<file path="config.mk">
export PLATFORM = ihp-sg13g2
export DESIGN_NAME = text_cursor_ctrl_flat
export DESIGN_NICKNAME = d
export VERILOG_FILES = /design/src/rtl/text_cursor_ctrl_if.sv /design/src/rtl/text_cursor_ctrl.sv /design/src/flat_wrapper.sv
export SDC_FILE = /design/constraint.sdc
export NUM_CORES = 1
export LEC_CHECK = 0
export ABC_AREA = 1
export BUFFER_PORTS_ARGS = -buffer_cell sg13g2_buf_2
export CAP_MARGIN = 20
export CORE_UTILIZATION = 61
export CTS_CLUSTER_SIZE = 7
export DETAILED_ROUTE_END_ITERATION = 16
export GPL_TIMING_DRIVEN = 0
export PLACE_DENSITY = 0.87
export SKIP_LAST_GASP = 1
export SLEW_MARGIN = 15
export SYNTH_ARGS = -nofsm -noshare
export SYNTH_HDL_FRONTEND = slang
export SYNTH_SLANG_ARGS = --single-unit
</file>
<file path="constraint.sdc">
create_clock -name clk_in -period 3 [get_ports clk_in]
set_input_delay 0.3 -clock clk_in [delete_from_list [all_inputs] [get_ports clk_in]]
set_output_delay 0.3 -clock clk_in [all_outputs]
set_load 0.01 [all_outputs]
</file>
<file path="src/rtl/text_cursor_ctrl_if.sv">
// Token/BRAM-write bundle for text_cursor_ctrl.
// master: token producer / write observer side; slave: the sequencer itself.
interface text_cursor_ctrl_if #(
   parameter int COLS   = 32,
   parameter int ROWS   = 32,
   parameter int CODE_W = 5
);
   localparam int CW = $clog2(COLS);
   localparam int RW = $clog2(ROWS);
   localparam int AW = RW + CW;

   logic              tok_valid_in;
   logic [1:0]        tok_cmd_in;
   logic [CODE_W-1:0] tok_data_in;
   logic              tok_ready_out;
   logic              wr_en_out;
   logic [AW-1:0]     wr_addr_out;
   logic [CODE_W-1:0] wr_data_out;
   logic [RW-1:0]     cursor_row_out;
   logic [CW-1:0]     cursor_col_out;
   logic [RW-1:0]     scroll_out;
   logic              busy_out;

   modport master (
      output tok_valid_in, tok_cmd_in, tok_data_in,
      input  tok_ready_out, wr_en_out, wr_addr_out, wr_data_out,
      input  cursor_row_out, cursor_col_out, scroll_out, busy_out
   );

   modport slave (
      input  tok_valid_in, tok_cmd_in, tok_data_in,
      output tok_ready_out, wr_en_out, wr_addr_out, wr_data_out,
      output cursor_row_out, cursor_col_out, scroll_out, busy_out
   );
endinterface

</file>
<file path="src/rtl/text_cursor_ctrl.sv">
// text_cursor_ctrl: write-side sequencer for the ROWSxCOLS text BRAM.
// Consumes CHAR/NEWLINE/BACKSPACE/CLEAR tokens, tracks the cursor, issues
// one BRAM write per edge, blanks the buffer after reset / CLEAR and blanks
// each row as the cursor enters it.
// Build option: define TEXT_AUTOSCROLL_EN to get a live scroll_out that keeps
// the cursor row in the VIS_ROWS window; otherwise scroll_out is tied to 0.
module text_cursor_ctrl #(
   parameter int COLS       = 32,
   parameter int ROWS       = 32,
   parameter int VIS_ROWS   = 16,
   parameter int CODE_W     = 5,
   parameter int BLANK_CODE = 0
) (
   input  logic              clk_in,
   input  logic              rst_in,
   text_cursor_ctrl_if.slave bus
);
   localparam int CW = $clog2(COLS);
   localparam int RW = $clog2(ROWS);
   localparam int AW = RW + CW;

   localparam logic [1:0]        CMD_CHAR  = 2'd0;
   localparam logic [1:0]        CMD_NL    = 2'd1;
   localparam logic [1:0]        CMD_BS    = 2'd2;
   localparam logic [CW-1:0]     COL_LAST  = CW'(COLS - 1);
   localparam logic [RW-1:0]     ROW_LAST  = RW'(ROWS - 1);
   localparam logic [AW-1:0]     ADDR_LAST = AW'(ROWS * COLS - 1);
   localparam logic [CODE_W-1:0] BLANK     = CODE_W'(BLANK_CODE);

   // Geometry the address packing and scroll arithmetic rely on.
   if (VIS_ROWS < 1 || VIS_ROWS >= ROWS ||
       (COLS & (COLS - 1)) != 0 || (ROWS & (ROWS - 1)) != 0) begin : g_bad_cfg
      $error("text_cursor_ctrl: unsupported geometry");
   end

   typedef enum logic [1:0] {S_CLEAR = 2'd0, S_IDLE = 2'd1, S_LINE = 2'd2} state_t;

   state_t            r_state, w_state_n;
   logic [AW-1:0]     r_sweep, w_sweep_n;
   logic [CW-1:0]     r_lc, w_lc_n;
   logic [RW-1:0]     r_row, w_row_n;
   logic [CW-1:0]     r_col, w_col_n;
   logic              r_wr_en, w_wr_en_n;
   logic [AW-1:0]     r_wr_addr, w_wr_addr_n;
   logic [CODE_W-1:0] r_wr_data, w_wr_data_n;
   logic              w_accept;
   logic              w_sweep_last;
   logic [RW-1:0]     w_row_inc;
   logic [CW-1:0]     w_col_dec;

   assign w_accept     = bus.tok_valid_in && (r_state == S_IDLE);
   assign w_sweep_last = (r_state == S_CLEAR) && (r_sweep == ADDR_LAST);
   assign w_row_inc    = r_row + RW'(1);
   assign w_col_dec    = r_col - CW'(1);

   // State register; reset (re)starts the full-buffer blank sweep.
   always_ff @(posedge clk_in or posedge rst_in) begin
      if (rst_in) r_state <= S_CLEAR;
      else        r_state <= w_state_n;
   end

   // Next state: sweeps run to their last cell, tokens only act in IDLE.
   always_comb begin
      w_state_n = r_state;
      case (r_state)
         S_CLEAR: if (r_sweep == ADDR_LAST) w_state_n = S_IDLE;
         S_IDLE: begin
            if (w_accept) begin
               case (bus.tok_cmd_in)
                  CMD_CHAR: if (r_col == COL_LAST) w_state_n = S_LINE;
                  CMD_NL:   w_state_n = S_LINE;
                  CMD_BS:   w_state_n = S_IDLE;
                  default:  w_state_n = S_CLEAR;
               endcase
            end
         end
         S_LINE:  if (r_lc == COL_LAST) w_state_n = S_IDLE;
         default: w_state_n = S_CLEAR;
      endcase
   end

   // Next write strobe, cursor and sweep counters.
   // NEWLINE and CLEAR issue their first blank on the accepting edge, so the
   // sweep counters start at 1; a CHAR that wraps spends its edge on the
   // glyph and starts the row blank at column 0 on the following edge.
   always_comb begin
      w_sweep_n   = r_sweep;
      w_lc_n      = r_lc;
      w_row_n     = r_row;
      w_col_n     = r_col;
      w_wr_en_n   = 1'b0;
      w_wr_addr_n = r_wr_addr;
      w_wr_data_n = r_wr_data;
      case (r_state)
         S_CLEAR: begin
            w_wr_en_n   = 1'b1;
            w_wr_addr_n = r_sweep;
            w_wr_data_n = BLANK;
            w_sweep_n   = r_sweep + AW'(1);
            if (w_sweep_last) begin
               w_row_n = '0;
               w_col_n = '0;
            end
         end
         S_IDLE: begin
            if (w_accept) begin
               case (bus.tok_cmd_in)
                  CMD_CHAR: begin
                     w_wr_en_n   = 1'b1;
                     w_wr_addr_n = {r_row, r_col};
                     w_wr_data_n = bus.tok_data_in;
                     if (r_col == COL_LAST) begin
                        w_col_n = '0;
                        w_row_n = w_row_inc;
                        w_lc_n  = '0;
                     end else begin
                        w_col_n = r_col + CW'(1);
                     end
                  end
                  CMD_NL: begin
                     w_col_n     = '0;
                     w_row_n     = w_row_inc;
                     w_wr_en_n   = 1'b1;
                     w_wr_addr_n = {w_row_inc, {CW{1'b0}}};
                     w_wr_data_n = BLANK;
                     w_lc_n      = CW'(1);
                  end
                  CMD_BS: begin
                     if (r_col != '0) begin
                        w_col_n     = w_col_dec;
                        w_wr_en_n   = 1'b1;
                        w_wr_addr_n = {r_row, w_col_dec};
                        w_wr_data_n = BLANK;
                     end
                  end
                  default: begin
                     w_wr_en_n   = 1'b1;
                     w_wr_addr_n = '0;
                     w_wr_data_n = BLANK;
                     w_sweep_n   = AW'(1);
                  end
               endcase
            end
         end
         S_LINE: begin
            w_wr_en_n   = 1'b1;
            w_wr_addr_n = {r_row, r_lc};
            w_wr_data_n = BLANK;
            w_lc_n      = r_lc + CW'(1);
         end
         default: ;
      endcase
   end

   // Datapath and output registers.
   always_ff @(posedge clk_in or posedge rst_in) begin
      if (rst_in) begin
         r_sweep   <= '0;
         r_lc      <= '0;
         r_row     <= '0;
         r_col     <= '0;
         r_wr_en   <= 1'b0;
         r_wr_addr <= '0;
         r_wr_data <= '0;
      end else begin
         r_sweep   <= w_sweep_n;
         r_lc      <= w_lc_n;
         r_row     <= w_row_n;
         r_col     <= w_col_n;
         r_wr_en   <= w_wr_en_n;
         r_wr_addr <= w_wr_addr_n;
         r_wr_data <= w_wr_data_n;
      end
   end

`ifdef TEXT_AUTOSCROLL_EN
   logic          r_wrapped, w_wrapped_n;
   logic [RW-1:0] r_scroll, w_scroll_n;

   // Wrapped latches on the ROWS-1 -> 0 step and is cleared only when a full
   // blank sweep completes; scroll follows the next cursor row.
   always_comb begin
      w_wrapped_n = r_wrapped;
      if (w_sweep_last)
         w_wrapped_n = 1'b0;
      else if (r_row == ROW_LAST && w_row_n == '0)
         w_wrapped_n = 1'b1;
      if (!w_wrapped_n && w_row_n < RW'(VIS_ROWS))
         w_scroll_n = '0;
      else
         w_scroll_n = w_row_n - RW'(VIS_ROWS - 1);
   end

   // Scroll state registers.
   always_ff @(posedge clk_in or posedge rst_in) begin
      if (rst_in) begin
         r_wrapped <= 1'b0;
         r_scroll  <= '0;
      end else begin
         r_wrapped <= w_wrapped_n;
         r_scroll  <= w_scroll_n;
      end
   end

   assign bus.scroll_out = r_scroll;
`else
   assign bus.scroll_out = '0;
`endif

   assign bus.tok_ready_out  = (r_state == S_IDLE);
   assign bus.busy_out       = (r_state != S_IDLE);
   assign bus.wr_en_out      = r_wr_en;
   assign bus.wr_addr_out    = r_wr_addr;
   assign bus.wr_data_out    = r_wr_data;
   assign bus.cursor_row_out = r_row;
   assign bus.cursor_col_out = r_col;
endmodule

</file>
<file path="src/flat_wrapper.sv">
// flat-port wrapper written by rule: the top's interface ports become plain ports
module text_cursor_ctrl_flat 
#(
   parameter int COLS       = 32,
   parameter int ROWS       = 32,
   parameter int VIS_ROWS   = 16,
   parameter int CODE_W     = 5,
   parameter int BLANK_CODE = 0
)
  (clk_in, rst_in, bus_tok_valid_in, bus_tok_cmd_in, bus_tok_data_in, bus_tok_ready_out, bus_wr_en_out, bus_wr_addr_out, bus_wr_data_out, bus_cursor_row_out, bus_cursor_col_out, bus_scroll_out, bus_busy_out);
  text_cursor_ctrl_if #(.COLS(COLS), .ROWS(ROWS), .CODE_W(CODE_W)) bus_i ();
  input  logic clk_in;
  input  logic rst_in;
  input wire logic [$bits(bus_i.tok_valid_in)-1:0] bus_tok_valid_in;
  input wire logic [$bits(bus_i.tok_cmd_in)-1:0] bus_tok_cmd_in;
  input wire logic [$bits(bus_i.tok_data_in)-1:0] bus_tok_data_in;
  output wire logic [$bits(bus_i.tok_ready_out)-1:0] bus_tok_ready_out;
  output wire logic [$bits(bus_i.wr_en_out)-1:0] bus_wr_en_out;
  output wire logic [$bits(bus_i.wr_addr_out)-1:0] bus_wr_addr_out;
  output wire logic [$bits(bus_i.wr_data_out)-1:0] bus_wr_data_out;
  output wire logic [$bits(bus_i.cursor_row_out)-1:0] bus_cursor_row_out;
  output wire logic [$bits(bus_i.cursor_col_out)-1:0] bus_cursor_col_out;
  output wire logic [$bits(bus_i.scroll_out)-1:0] bus_scroll_out;
  output wire logic [$bits(bus_i.busy_out)-1:0] bus_busy_out;
  assign bus_i.tok_valid_in = bus_tok_valid_in;
  assign bus_i.tok_cmd_in = bus_tok_cmd_in;
  assign bus_i.tok_data_in = bus_tok_data_in;
  assign bus_tok_ready_out = bus_i.tok_ready_out;
  assign bus_wr_en_out = bus_i.wr_en_out;
  assign bus_wr_addr_out = bus_i.wr_addr_out;
  assign bus_wr_data_out = bus_i.wr_data_out;
  assign bus_cursor_row_out = bus_i.cursor_row_out;
  assign bus_cursor_col_out = bus_i.cursor_col_out;
  assign bus_scroll_out = bus_i.scroll_out;
  assign bus_busy_out = bus_i.busy_out;
  text_cursor_ctrl #(.COLS(COLS), .ROWS(ROWS), .VIS_ROWS(VIS_ROWS), .CODE_W(CODE_W), .BLANK_CODE(BLANK_CODE)) u_core (.clk_in(clk_in), .rst_in(rst_in), .bus(bus_i));
endmodule
</file>
Word-level counts from Yosys, hierarchy flattened
Index checks and enable logic that the tools add are counted.

Eq/ne operators: 17. Muxes and demuxes: 35. Reductions and logical operators: 18. Shift operators: 0. $add $sub $neg: 5. Order comparisons: 0. Multiply operators: 0. Divide/modulo/power cells: 0. Bitwise gates (word level): 0.

Operators by type and width (number): 5-bit case mux with 2 select lines (7); 10-bit case mux with 3 select lines (2); 5-bit two-way mux (10); 10-bit two-way mux (4); 10-bit case mux with 2 select lines (1); 5-bit by 1-bit adder with 5-bit output, second input constant (3); 5-bit case mux with 3 select lines (1); 2-bit case mux with 3 select lines (2); 10-bit by 1-bit adder with 10-bit output, second input constant (1); 10-bit == test, second input constant (1); 5-bit == test, second input constant (2); 5-bit AND reduction (2); 3-bit AND reduction (3); 2-bit two-way mux (4); 2-bit by 1-bit inequality test with 1-bit output, second input constant (4); 4-bit AND reduction (2); 3-bit by 2-bit inequality test with 1-bit output, second input constant (2); 2-bit nonzero test (3); 5-bit nonzero test (1); 5-bit by 1-bit subtractor with 5-bit output, second input constant (1); 2-bit by 1-bit == test with 1-bit output, second input constant (2); 2-bit == test, second input constant (2); 2-bit zero test (2); 2-bit inequality test, second input constant (2); 8 further kinds (11).

Bits in latches: 0. Memories: 0. Bits in writable memories: 0. Register bits: 43. Logic and storage cells: 83. Bits of input ports: 10. Output and inout bits: 33. Bits in read-only memories: 0.

Depth between registers and ports, before layout
Gate-level depths: netlist of run 1.

Word-level depth: 5. Mapped depth: 11. Depth with buffers taken out: 11.

Worst setup path before layout of run 1
Ideal clock, no wire load.

Path kind: input -> register. From: in bus_tok_cmd_in[1]. To: reg u_core.r_wr_addr[6], in the netlist u_core.bus.wr_addr_out[6]. Setup slack: 1.804 ns. Library setup time: 0.127 ns. Required time: 2.873 ns. Stages on the path: 9. Arrival: 1.069 ns. Buffers on the path: 1. Cell sequence: inv_1 nor2_1 nand2_1 or3_1 nand2_2 inv_2 buf_4 nor2_1 a21oi_1.

Word-level cells in the longest chain between the ends: 4. Elaborated cells on any way between the ends: 8. Classes of those cells: 3 x eq/ne; 3 x mux; 2 x reduce/logical.

RTL lines: from (decl) (RTL line flat_wrapper.sv:15) `input wire logic [$bits(bus_i.tok_cmd_in)-1:0] bus_tok_cmd_in;`; 2-bit == test (tied with other cells) (RTL line text_cursor_ctrl.sv:107) `case (bus.tok_cmd_in)`; 10-bit case mux with 3 select lines (RTL line text_cursor_ctrl.sv:107); 10-bit two-way mux (RTL line text_cursor_ctrl.sv:106) `if (w_accept) begin`; 10-bit case mux with 3 select lines (RTL line text_cursor_ctrl.sv:94) `case (r_state)`; to (signal assigned) (RTL line text_cursor_ctrl.sv:171) `r_wr_addr <= w_wr_addr_n;`; to (decl) (RTL line text_cursor_ctrl.sv:44) `logic [AW-1:0] r_wr_addr, w_wr_addr_n;`.

Parallel ways exist; a longest one is shown, timed or not. The select of a mux whose other input is x is not followed. A chain may end at the register's enable or synchronous reset.

Worst setup path in the final report of run 1
From: reg u_core.r_state[0]. To: out bus_busy_out.

Word-level cells in the longest chain between the ends: 1.

RTL lines: from (decl) (RTL line text_cursor_ctrl.sv:38) `state_t r_state, w_state_n;`; from (signal assigned) (RTL line text_cursor_ctrl.sv:59) `else r_state <= w_state_n;`; 2-bit by 1-bit inequality test with 1-bit output (RTL line text_cursor_ctrl.sv:211) `assign bus.busy_out = (r_state != S_IDLE);`; to (decl) (RTL line flat_wrapper.sv:24) `output wire logic [$bits(bus_i.busy_out)-1:0] bus_busy_out;`.

No other way between the ends.

==> results of run 1 <==
[per-layer routing]
metal | track usage | up-vias | share of wire
Metal1 | - | 1191 | -
Metal2 | 0.2307 | 1039 | 0.51
Metal3 | 0.1415 | 57 | 0.46
Metal4 | 0.001664 | 2 | 0.033
Metal5 | 0 | - | 0.00057
[worst paths after layout]
path / slack, ns / start / depth (start not counted) / end
worst max-delay path: 1.08 / u_core.r_state[0] / 9 / bus_busy_out
worst min-delay path: 0.24 / bus_tok_data_in[4] / 3 / u_core.bus.wr_data_out[4]
worst max register to register: 1.28 / u_core.r_state[0] / 10 / u_core.bus.wr_addr_out[2]
worst min register to register: 0.30 / u_core.bus.wr_addr_out[2] / 2 / u_core.bus.wr_addr_out[2]
max in group asynchronous: 2.04 / rst_in / 5 / u_core.bus.wr_addr_out[7]
min in group asynchronous: 0.38 / rst_in / 3 / u_core.r_sweep[8]
[layout by cell type, fill, tap and decap left out, drive strengths merged]
master and count:
a22oi 7, nor2b 6, a221oi 2, dfrbpq 43, nand3 25, nand2 53, or3 1, tielo 5
a21o 13, and2 2, inv 48, buf 70, and3 1, nand2b 2, nand4 4, nand3b 2
nor2 27, xnor2 2, nor3 7, a21oi 26, o21ai 31
[through the flow]
stage                     std cells  hold slack (ns)
final                           377           0.2433
after global placement          349           0.2849
after CTS                       377           0.2360
after global routing            377           0.2321
after detailed placement        363           0.2890
after floorplan                 312           0.2757
[cells by family (layout without fill, tap and decap cells)]
kind of cell           after synthesis  in the layout  synth area share
AND/OR/NAND/NOR                    130            130            0.2522
flip-flops                          43             43            0.4832
AO/OA/AOI/OAI                       79             79            0.1806
XOR/XNOR                             2              2          0.006659
buffers and inverters               53            118           0.07574
other                                1              5          0.001665
[registers in the layout (all words and copies together) (netlist names)]
register and flops:
u_core.r_lc 5, u_core.bus.cursor_col_out 5, u_core.bus.wr_en_out 1, u_core.r_state 2
u_core.bus.wr_addr_out 10, u_core.r_sweep 10, u_core.bus.wr_data_out 5, u_core.bus.cursor_row_out 5
[layout make-up]
cell class	count	area share
Sequential cell	43	0.4226
Multi-Input combinational cell	211	0.3844
Timing Repair Buffer	51	0.08773
Inverter	43	0.04951
Clock buffer	9	0.02621
Buffer	10	0.01675
Tie cell	5	0.007281
Clock inverter	5	0.005460
[where the power goes]
| group | switching, mW | internal (mW) |
|---|---|---|
| clock | 0.134 | 0.115 |
| combinational | 0.413 | 0.235 |
| sequential | 0.0785 | 0.975 |
| total | 0.625 | 1.33 |
[critical path: cells and delay by family, from the launching register on]
kind,cells,cell delay (ns)
buffers and inverters,8,1.05
flip-flops,1,0.23
AND/OR/NAND/NOR,1,0.11
==> summary.md, run 1 <==
| Metric | Value |
|---|---|
| Overall routing resource usage | `0.09076` |
| CP max stage cell | `buf_1` |
| Arrival time worst endpoint | `1.62 ns` |
| Via count | `2289` |
| RSZ-0062 raised after global routing | `no` |
| Max cap viols | `0` |
| Routed length on Metal4 | `289 µm` |
| DP Worst Slack | `1.320 ns` |
| Final TNS setup | `0 ns` |
| Metal3 WL | `4.030 mm` |
| # Taps | `0` |
| Residual DRC | `0` |
| Cell mode on critical path | `buf_1` |
| Site row count | `21` |
| Post-CTS setup buffer count | `0` |
| Status | `completed` |
| Avg Synthesized Cell Area | `14.16 µm²` |
| CTS clk-pin slew, worst paths | `0.04 ns` |
| Finished Core Util | `0.7475` |
| Port bufs | `37` |
| Most numerous cell in the Yosys netlist | `nand2_1` |
| Buffer depth of the longest clock path | `2` |
| Max-fanout violation count | `0` |
| Synth Register Bits | `43` |
| Fmax | `0.5215 GHz` |
| Mapped Cells | `308` |
| Drt initial violations | `179` |
| Design Area, Final | `0.004984 mm²` |
| Hold_buf cts | `0` |
| Number of global-route vias before repair | `2443` |
| Total core area | `0.006668 mm²` |
| Drt pass-1 iters | `4` |
| Seq. cell area | `0.002107 mm²` |
| Fraction of layout cells with a size suffix above 1 | `0.1724` |
| Post-synthesis sequential area ratio | `0.4832` |
| Avg WL per Cell | `23.27 µm` |
| WL Metal2 | `4.448 mm` |
| Placed instance area | `0.004826 mm²` |
| Final wirelength | `8.774 mm` |
| Cell taking the most area after synthesis | `dfrbpq_1` |
| Die height | `119.5 µm` |
| Initial antenna violation count | `0` |
| Hold crit path type | `in2reg` |
| Die area | `0.01429 mm²` |
| Critical Path RT | `2.70 ns` |
| Number of gates resized after cts | `0` |
| Synth Cell Area | `0.004360 mm²` |
| # diodes | `0` |
| Fin crit share | `0.6392` |
| Die W | `119.5 µm` |
| CP Cell Sequence | `inv_2, nor2_2, buf_1, inv_4, buf_2, buf_1, buf_1, buf_1, buf_2` |
| Fin. max-slew vios | `0` |
| Synth unique cells | `29` |
| Max_slew headroom | `0.8694` |
| Max FO, Critical Path | `8` |
| CTS tree | `done` |
| Total gr overflow | `0` |
| Skew final | `0.006566 ns` |
| First-pass GRT wire length | `14.57 mm` |
| Setup crit end kind | `output port` |
| Tot Pwr | `1.951 mW` |
| Least-Margin Pin Slew | `0.3274 ns` |
| TritonCTS buffer count | `9` |
| Primary FF master, synth | `dfrbpq_1` |
| Detailed placer's ending HPWL | `6.857 mm` |
| Synth top area cells | `dfrbpq_1, nand2_1, o21ai_1` |
| Final ANT Viol Nets | `0` |
| Power per Cell Area | `391.4 mW/mm²` |
| Gp weighted congestion | `0.4928` |
| Multi-input gate area | `0.001916 mm²` |
| Syn. warnings | `1` |
| Synth cell count leaders | `nand2_1, dfrbpq_1, inv_1, o21ai_1, a21oi_1` |
| Crit Path Category | `reg2out` |
| Leak pwr | `127.8 nW` |
| Crit-path max cell delay | `0.25 ns` |
| Hold Vio Cnt, Final | `0` |
| Initial core utilization | `0.6539` |
| Filler cell count | `328` |
| Largest net degree at the start of global routing | `9` |
| Clock Root Buffer | `buf_4` |
| Clock Sinks | `43` |
| I/O pin count | `43` |
| Final setup viols | `0` |
| H-Tree Depth | `3` |
| Final WS setup | `1.082 ns` |
| Nets | `384` |
| Synth-to-Final Area Change | `14.32%` |
| Vias per Instance | `6.072` |
| Worst-Skew Late Latency | `0.23 ns` |
| Period minus WS final | `1.918 ns` |
| VDD IR max | `3.671 mV` |
| Top-area cell type share of the netlist area | `0.4832` |
| Type of origin of the critical path | `flip-flop` |
Note: power is estimated with default switching activity, not from simulation.
==> inputs of run 2 (changes only) <==
- CORE_UTILIZATION: 61 -> 57
- PLACE_DENSITY: 0.87 -> 0.82
- clock period: 3 -> 1.8 ns (I/O delays scaled with it)
==> run 2 against run 1 <==
Net effect:
- via count is 1.3% lower
- power is 66% higher
- sequential power rose by 67%
- register-to-register slack got worse by 1.0 ns
- hold slack got worse by 0.12 ns
==> summary.md, run 2 (synthesis gave the netlist of run 1 again) <==
| Metric | Value |
|---|---|
| Crit Path Category | `reg2out (unchanged)` |
| Hold crit path type | `in2reg (unchanged)` |
| Max FO, Critical Path | `8 (unchanged)` |
| Filler cell count | `359 (was 328)` |
| Multi-input gate area | `0.001916 mm² (unchanged)` |
| Hold Vio Cnt, Final | `0 (unchanged)` |
| Vias per Instance | `5.992 (was 6.072)` |
| Total gr overflow | `0 (unchanged)` |
| # Taps | `0 (unchanged)` |
| Max_slew headroom | `0.8760 (was 0.8694)` |
| Die area | `0.01500 mm² (was 0.01429 mm²)` |
| Drt pass-1 iters | `4 (unchanged)` |
| Type of origin of the critical path | `flip-flop (unchanged)` |
| Crit-path max cell delay | `0.26 ns (was 0.25 ns)` |
| I/O pin count | `43 (unchanged)` |
| Buffer depth of the longest clock path | `2 (unchanged)` |
| Total core area | `0.007225 mm² (was 0.006668 mm²)` |
| First-pass GRT wire length | `13.78 mm (was 14.57 mm)` |
| Overall routing resource usage | `0.07923 (was 0.09076)` |
| RSZ-0062 raised after global routing | `no (unchanged)` |
| Die W | `122.5 µm (was 119.5 µm)` |
| Final setup viols | `0 (unchanged)` |
| Period minus WS final | `1.648 ns` |
| Via count | `2259 (was 2289)` |
| Status | `completed (unchanged)` |
| TritonCTS buffer count | `9 (unchanged)` |
| Final ANT Viol Nets | `0 (unchanged)` |
| Final TNS setup | `0 ns (unchanged)` |
| Synth-to-Final Area Change | `14.40% (was 14.32%)` |
| Clock Sinks | `43 (unchanged)` |
| Detailed placer's ending HPWL | `6.532 mm (was 6.857 mm)` |
| Leak pwr | `164.7 nW (was 127.8 nW)` |
| Cell mode on critical path | `buf_2 (was buf_1)` |
| Residual DRC | `0 (unchanged)` |
| Seq. cell area | `0.002107 mm² (unchanged)` |
| Avg WL per Cell | `22.23 µm (was 23.27 µm)` |
| Die height | `122.5 µm (was 119.5 µm)` |
| DP Worst Slack | `0.1981 ns (was 1.320 ns)` |
| Commonest cells after routing, fill and taps aside | `nand2_1, inv_1, dfrbpq_1 (unchanged)` |
| Power per Cell Area | `648.5 mW/mm² (was 391.4 mW/mm²)` |
| Arrival time worst endpoint | `1.47 ns (was 1.62 ns)` |
| Drt initial violations | `120 (was 179)` |
| Max-fanout violation count | `0 (unchanged)` |
| Number of global-route vias before repair | `2298 (was 2443)` |
| Tot Pwr | `3.234 mW (was 1.951 mW)` |
| Gp weighted congestion | `0.5078 (was 0.4928)` |
| Fraction of layout cells with a size suffix above 1 | `0.1777 (was 0.1724)` |
| Fin crit share | `0.9154` |
| Final wirelength | `8.380 mm (was 8.774 mm)` |
| Skew final | `0.006160 ns (was 0.006566 ns)` |
| CTS tree | `done (unchanged)` |
| VDD IR max | `10.06 mV (was 3.671 mV)` |
| Worst-Skew Late Latency | `0.23 ns (about the same)` |
| Site row count | `22 (was 21)` |
| CTS clk-pin slew, worst paths | `0.05 ns (was 0.04 ns)` |
| Final WS setup | `0.1522 ns (was 1.082 ns)` |
| Hold WS | `0.1235 ns (was 0.2433 ns)` |
| CP Cell Sequence | `nor2_2, buf_2, inv_4, buf_2, buf_1, buf_1, buf_2, buf_2 (was inv_2, nor2_2, buf_1, inv_4, buf_2, buf_1, buf_1, buf_1, buf_2)` |
| Critical Path RT | `1.62 ns (was 2.70 ns)` |
| Fmax | `0.6069 GHz` |
| Nets | `384 (unchanged)` |
| Port bufs | `37 (unchanged)` |
| Initial antenna violation count | `0 (unchanged)` |
| Setup slack, reg-to-reg | `0.26 ns (was 1.28 ns)` |
| # diodes | `0 (unchanged)` |
| Fin. max-slew vios | `0 (unchanged)` |
| Max cap viols | `0 (unchanged)` |
| H-Tree Depth | `3 (unchanged)` |
| Largest net degree at the start of global routing | `9 (unchanged)` |
| CP max stage cell | `dfrbpq_1 (was buf_1)` |
| Setup crit end kind | `output port (unchanged)` |
| Initial core utilization | `0.6035 (was 0.6539)` |
| Commonest non-fill, non-tap cell in the layout | `nand2_1 (unchanged)` |
| Post-CTS setup buffer count | `0 (unchanged)` |
| Least-Margin Pin Slew | `0.3109 ns (was 0.3274 ns)` |
| Clock Root Buffer | `buf_4 (unchanged)` |
run 2: changes by cell type in the layout (fill, tap and decap cells not counted):
cell / previous run / this run
buf_2: 39 / 41
buf_1: 21 / 19
run 2: worst max-delay path, delay by kind of cell, from the launching register on:
family	cells	cell delay, ns
buf+inv	7	0.90
simple gates	1	0.08
flops	1	0.26
run 2: final timing paths:
path	to	from	cells after the start
max in group asynchronous	u_core.bus.wr_data_out[0]	rst_in	5
worst min-delay path	u_core.bus.wr_data_out[0]	bus_tok_data_in[0]	3
worst max-delay path	bus_busy_out	u_core.r_state[1]	8
min in group asynchronous	u_core.r_sweep[8]	rst_in	3
worst max register to register	u_core.bus.wr_addr_out[2]	u_core.r_state[0]	10
worst min register to register	u_core.bus.wr_addr_out[2]	u_core.bus.wr_addr_out[2]	2
run 2: layout make-up:
cell class / instances / area share
clock inverter: 5 / 0.005457
timing repair buffer: 51 / 0.08840
sequential: 43 / 0.4223
multi-input combinational: 211 / 0.3841
inverter: 43 / 0.04947
tie: 5 / 0.007275
clock buffer: 9 / 0.02619
buffer: 10 / 0.01673
run 2: where the power goes:
part | total [mW] | switching, mW | internal, mW
Clock | 0.413 | 0.221 | 0.192
Combinational | 1.07 | 0.674 | 0.396
Sequential | 1.75 | 0.125 | 1.63
Total | 3.23 | 1.02 | 2.21
run 2: per-layer routing:
| metal | global-route usage | share of wire | routed length [µm] |
|---|---|---|---|
| Metal2 | 0.1991 | 0.51 | 4234 |
| Metal3 | 0.1269 | 0.46 | 3853 |
| Metal4 | 0 | 0.035 | 291 |
| Metal5 | 0 | 0 | 0 |
run 2: timing repair:
| action | in CTS | in global routing |
|---|---|---|
| cloned | 0 | 0 |
| endpoints found under the setup margin | 1 | 6 |
| hold buffers | 0 | 0 |
| endpoints found under the hold margin | 0 | 0 |
| gates resized for setup | 1 | 1 |
run 2: stage by stage:
step / instances / cell area, µm² / util
after floorplan: 312 / 4389 / -
after detailed placement: 363 / 4826 / 0.6680
after global placement: 349 / 4725 / 0.6539
after global routing: 377 / 4988 / 0.6904
after CTS: 377 / 4986 / 0.6901
final: 377 / 4988 / 0.6904
==> inputs of run 3 (changes only) <==
- PLACE_DENSITY: 0.82 -> unset
- PLACE_DENSITY_LB_ADDON: unset -> 0.05
==> run 3 against run 2 <==
Net effect:
- worst setup slack worse by 0.027 ns
- critical path depth stayed put
- clock skew hardly changed
- maximum frequency is 1.6% lower
- sequential power hardly changed
- sequential share of layout area stayed put
- first-iteration DRC count is 27% higher
- power is 0.39% higher
- routed wire length is 3.9% higher
- critical path type unchanged
- largest cell class unchanged
==> summary.md, run 3 (synthesis gave the netlist of run 1 again) <==
| Metric | Value |
|---|---|
| # Taps | `0 (unchanged)` |
| Die W | `122.5 µm (unchanged)` |
| # diodes | `0 (unchanged)` |
| Least-Margin Pin Slew | `0.3465 ns (was 0.3109 ns)` |
| First-pass GRT wire length | `14.03 mm (was 13.78 mm)` |
| Largest net degree at the start of global routing | `9 (unchanged)` |
| Die height | `122.5 µm (unchanged)` |
| Fmax | `0.5971 GHz (was 0.6069 GHz)` |
| Fraction of layout cells with a size suffix above 1 | `0.1777 (unchanged)` |
| Arrival time worst endpoint | `1.49 ns (was 1.47 ns)` |
| CTS tree | `done (unchanged)` |
| Fin. max-slew vios | `0 (unchanged)` |
| Total core area | `0.007225 mm² (unchanged)` |
| Number of global-route vias before repair | `2315 (was 2298)` |
| VDD IR max | `6.490 mV (was 10.06 mV)` |
| I/O pin count | `43 (unchanged)` |
| Buffer depth of the longest clock path | `2 (unchanged)` |
| Worst path bufs/invs | `7 (unchanged)` |
| Site row count | `22 (unchanged)` |
| Max cap viols | `0 (unchanged)` |
| Drt pass-1 iters | `4 (unchanged)` |
| Setup crit end kind | `output port (unchanged)` |
| H-Tree Depth | `3 (unchanged)` |
| Power per Cell Area | `651.0 mW/mm² (was 648.5 mW/mm²)` |
| Leak pwr | `161.2 nW (was 164.7 nW)` |
| Status | `completed (unchanged)` |
| Hold Vio Cnt, Final | `0 (unchanged)` |
| Cell class contributing the biggest share of worst-path delay | `buffers and inverters (unchanged)` |
| Hold_buf cts | `0 (unchanged)` |
| Total gr overflow | `0 (unchanged)` |
| Vias per Instance | `5.912 (was 5.992)` |
| CTS clk-pin slew, worst paths | `0.05 ns (about the same)` |
| Nets | `384 (unchanged)` |
| Crit-path max cell delay | `0.26 ns (about the same)` |
| WL Metal2 | `4.380 mm (was 4.234 mm)` |
| Metal3 WL | `3.979 mm (was 3.853 mm)` |
| Drt initial violations | `152 (was 120)` |
| Critical Path RT | `1.62 ns (about the same)` |
| Final wirelength | `8.711 mm (was 8.380 mm)` |
| Clock Sinks | `43 (unchanged)` |
| Avg WL per Cell | `23.11 µm (was 22.23 µm)` |
| Type of origin of the critical path | `flip-flop (unchanged)` |
| Commonest cells after routing, fill and taps aside | `nand2_1, inv_1, dfrbpq_1 (unchanged)` |
| Max-fanout violation count | `0 (unchanged)` |
| Final ANT Viol Nets | `0 (unchanged)` |
| Detailed placer's ending HPWL | `6.934 mm (was 6.532 mm)` |
| CP max stage cell | `dfrbpq_1 (unchanged)` |
| Max_slew headroom | `0.8618 (was 0.8760)` |
| Via count | `2229 (was 2259)` |
| Initial core utilization | `0.6035 (unchanged)` |
| Port bufs | `37 (unchanged)` |
| Cell mode on critical path | `buf_2 (unchanged)` |
| Initial antenna violation count | `0 (unchanged)` |
| Final TNS setup | `0 ns (unchanged)` |
| Commonest non-fill, non-tap cell in the layout | `nand2_1 (unchanged)` |
| RSZ-0062 raised after global routing | `no (unchanged)` |
| Clock Root Buffer | `buf_4 (unchanged)` |
| Routed length on Metal4 | `351 µm (was 291 µm)` |
| Placed cell count | `363 (unchanged)` |
| Gp weighted congestion | `0.4874 (was 0.5078)` |
| Residual DRC | `0 (unchanged)` |
| Final non-filler cell total | `377 (unchanged)` |
| CP Cell Sequence | `nor2_2, buf_2, inv_4, buf_2, buf_1, buf_1, buf_2, buf_2 (unchanged)` |
| Hold crit path type | `in2reg (unchanged)` |
| Fin crit share | `0.9304 (was 0.9154)` |
| Hold WS | `0.1204 ns (was 0.1235 ns)` |
| TritonCTS buffer count | `9 (unchanged)` |
| Die area | `0.01500 mm² (unchanged)` |
| Crit Path Category | `reg2out (unchanged)` |
| Worst-Skew Late Latency | `0.23 ns (about the same)` |
| Skew final | `0.006449 ns (was 0.006160 ns)` |
| Final setup viols | `0 (unchanged)` |
| Max FO, Critical Path | `8 (unchanged)` |
| Overall routing resource usage | `0.08168 (was 0.07923)` |
| Synth-to-Final Area Change | `14.40% (unchanged)` |
| Period minus WS final | `1.675 ns (was 1.648 ns)` |
==> run 3: path summary, 6_finish.rpt <==
kind	startpoint	end	slack [ns]	depth (start not counted)
min in group asynchronous	rst_in	u_core.bus.wr_addr_out[9]	0.26	3
max in group asynchronous	rst_in	u_core.bus.wr_addr_out[7]	1.00	5
hold reg to reg	u_core.bus.wr_addr_out[2]	u_core.bus.wr_addr_out[2]	0.30	2
hold / removal	bus_tok_data_in[3]	u_core.bus.wr_data_out[3]	0.12	3
setup / recovery	u_core.r_state[1]	bus_busy_out	0.13	8
setup reg to reg	u_core.r_state[0]	u_core.bus.wr_addr_out[2]	0.22	10
==> run 3: timing repair <==
action,CTS,global route
hold endpoints to repair,0,0
endpoints found under the setup margin,1,9
resized for setup,1,1
setup buffers,0,0
==> run 3: stage by stage <==
stage	area (µm²)	util	power, mW	setup slack [ns]
after floorplan	4389	-	2.436	0.6354
after global placement	4725	0.6539	2.772	0.3097
after detailed placement	4826	0.6680	2.849	0.1659
after CTS	4986	0.6901	3.255	0.05221
after global routing	4988	0.6904	3.442	0.0009567
final	4988	0.6904	3.247	0.1253
==> run 3: tightest hold or removal path, stage by stage <==
cell     delay [ns]
buf_2          0.06
nand3_1        0.04
o21ai_1        0.04
==> run 3: where the power goes <==
| part | total (mW) | internal [mW] | switching [mW] |
|---|---|---|---|
| clock network | 0.412 | 0.192 | 0.220 |
| logic | 1.08 | 0.396 | 0.683 |
| registers | 1.76 | 1.63 | 0.130 |
==> run 3: layout make-up <==
cell class                      instances  area, µm²
Tie cell                                5      36.29
Sequential cell                        43       2107
Fill cell                             379       2237
Clock inverter                          5      27.22
Buffer                                 10      83.46
Inverter                               43      246.8
Clock buffer                            9      130.6
Multi-Input combinational cell        211       1916
Timing Repair Buffer                   51      440.9
==> run 3: layer usage <==
metal | up-vias | share of wire | GRT usage
Metal1 | 1187 | - | -
Metal4 | 0 | 0.040 | 0.003704
Metal5 | - | 0 | 0
Metal2 | 977 | 0.50 | 0.2009
Metal3 | 65 | 0.46 | 0.1313
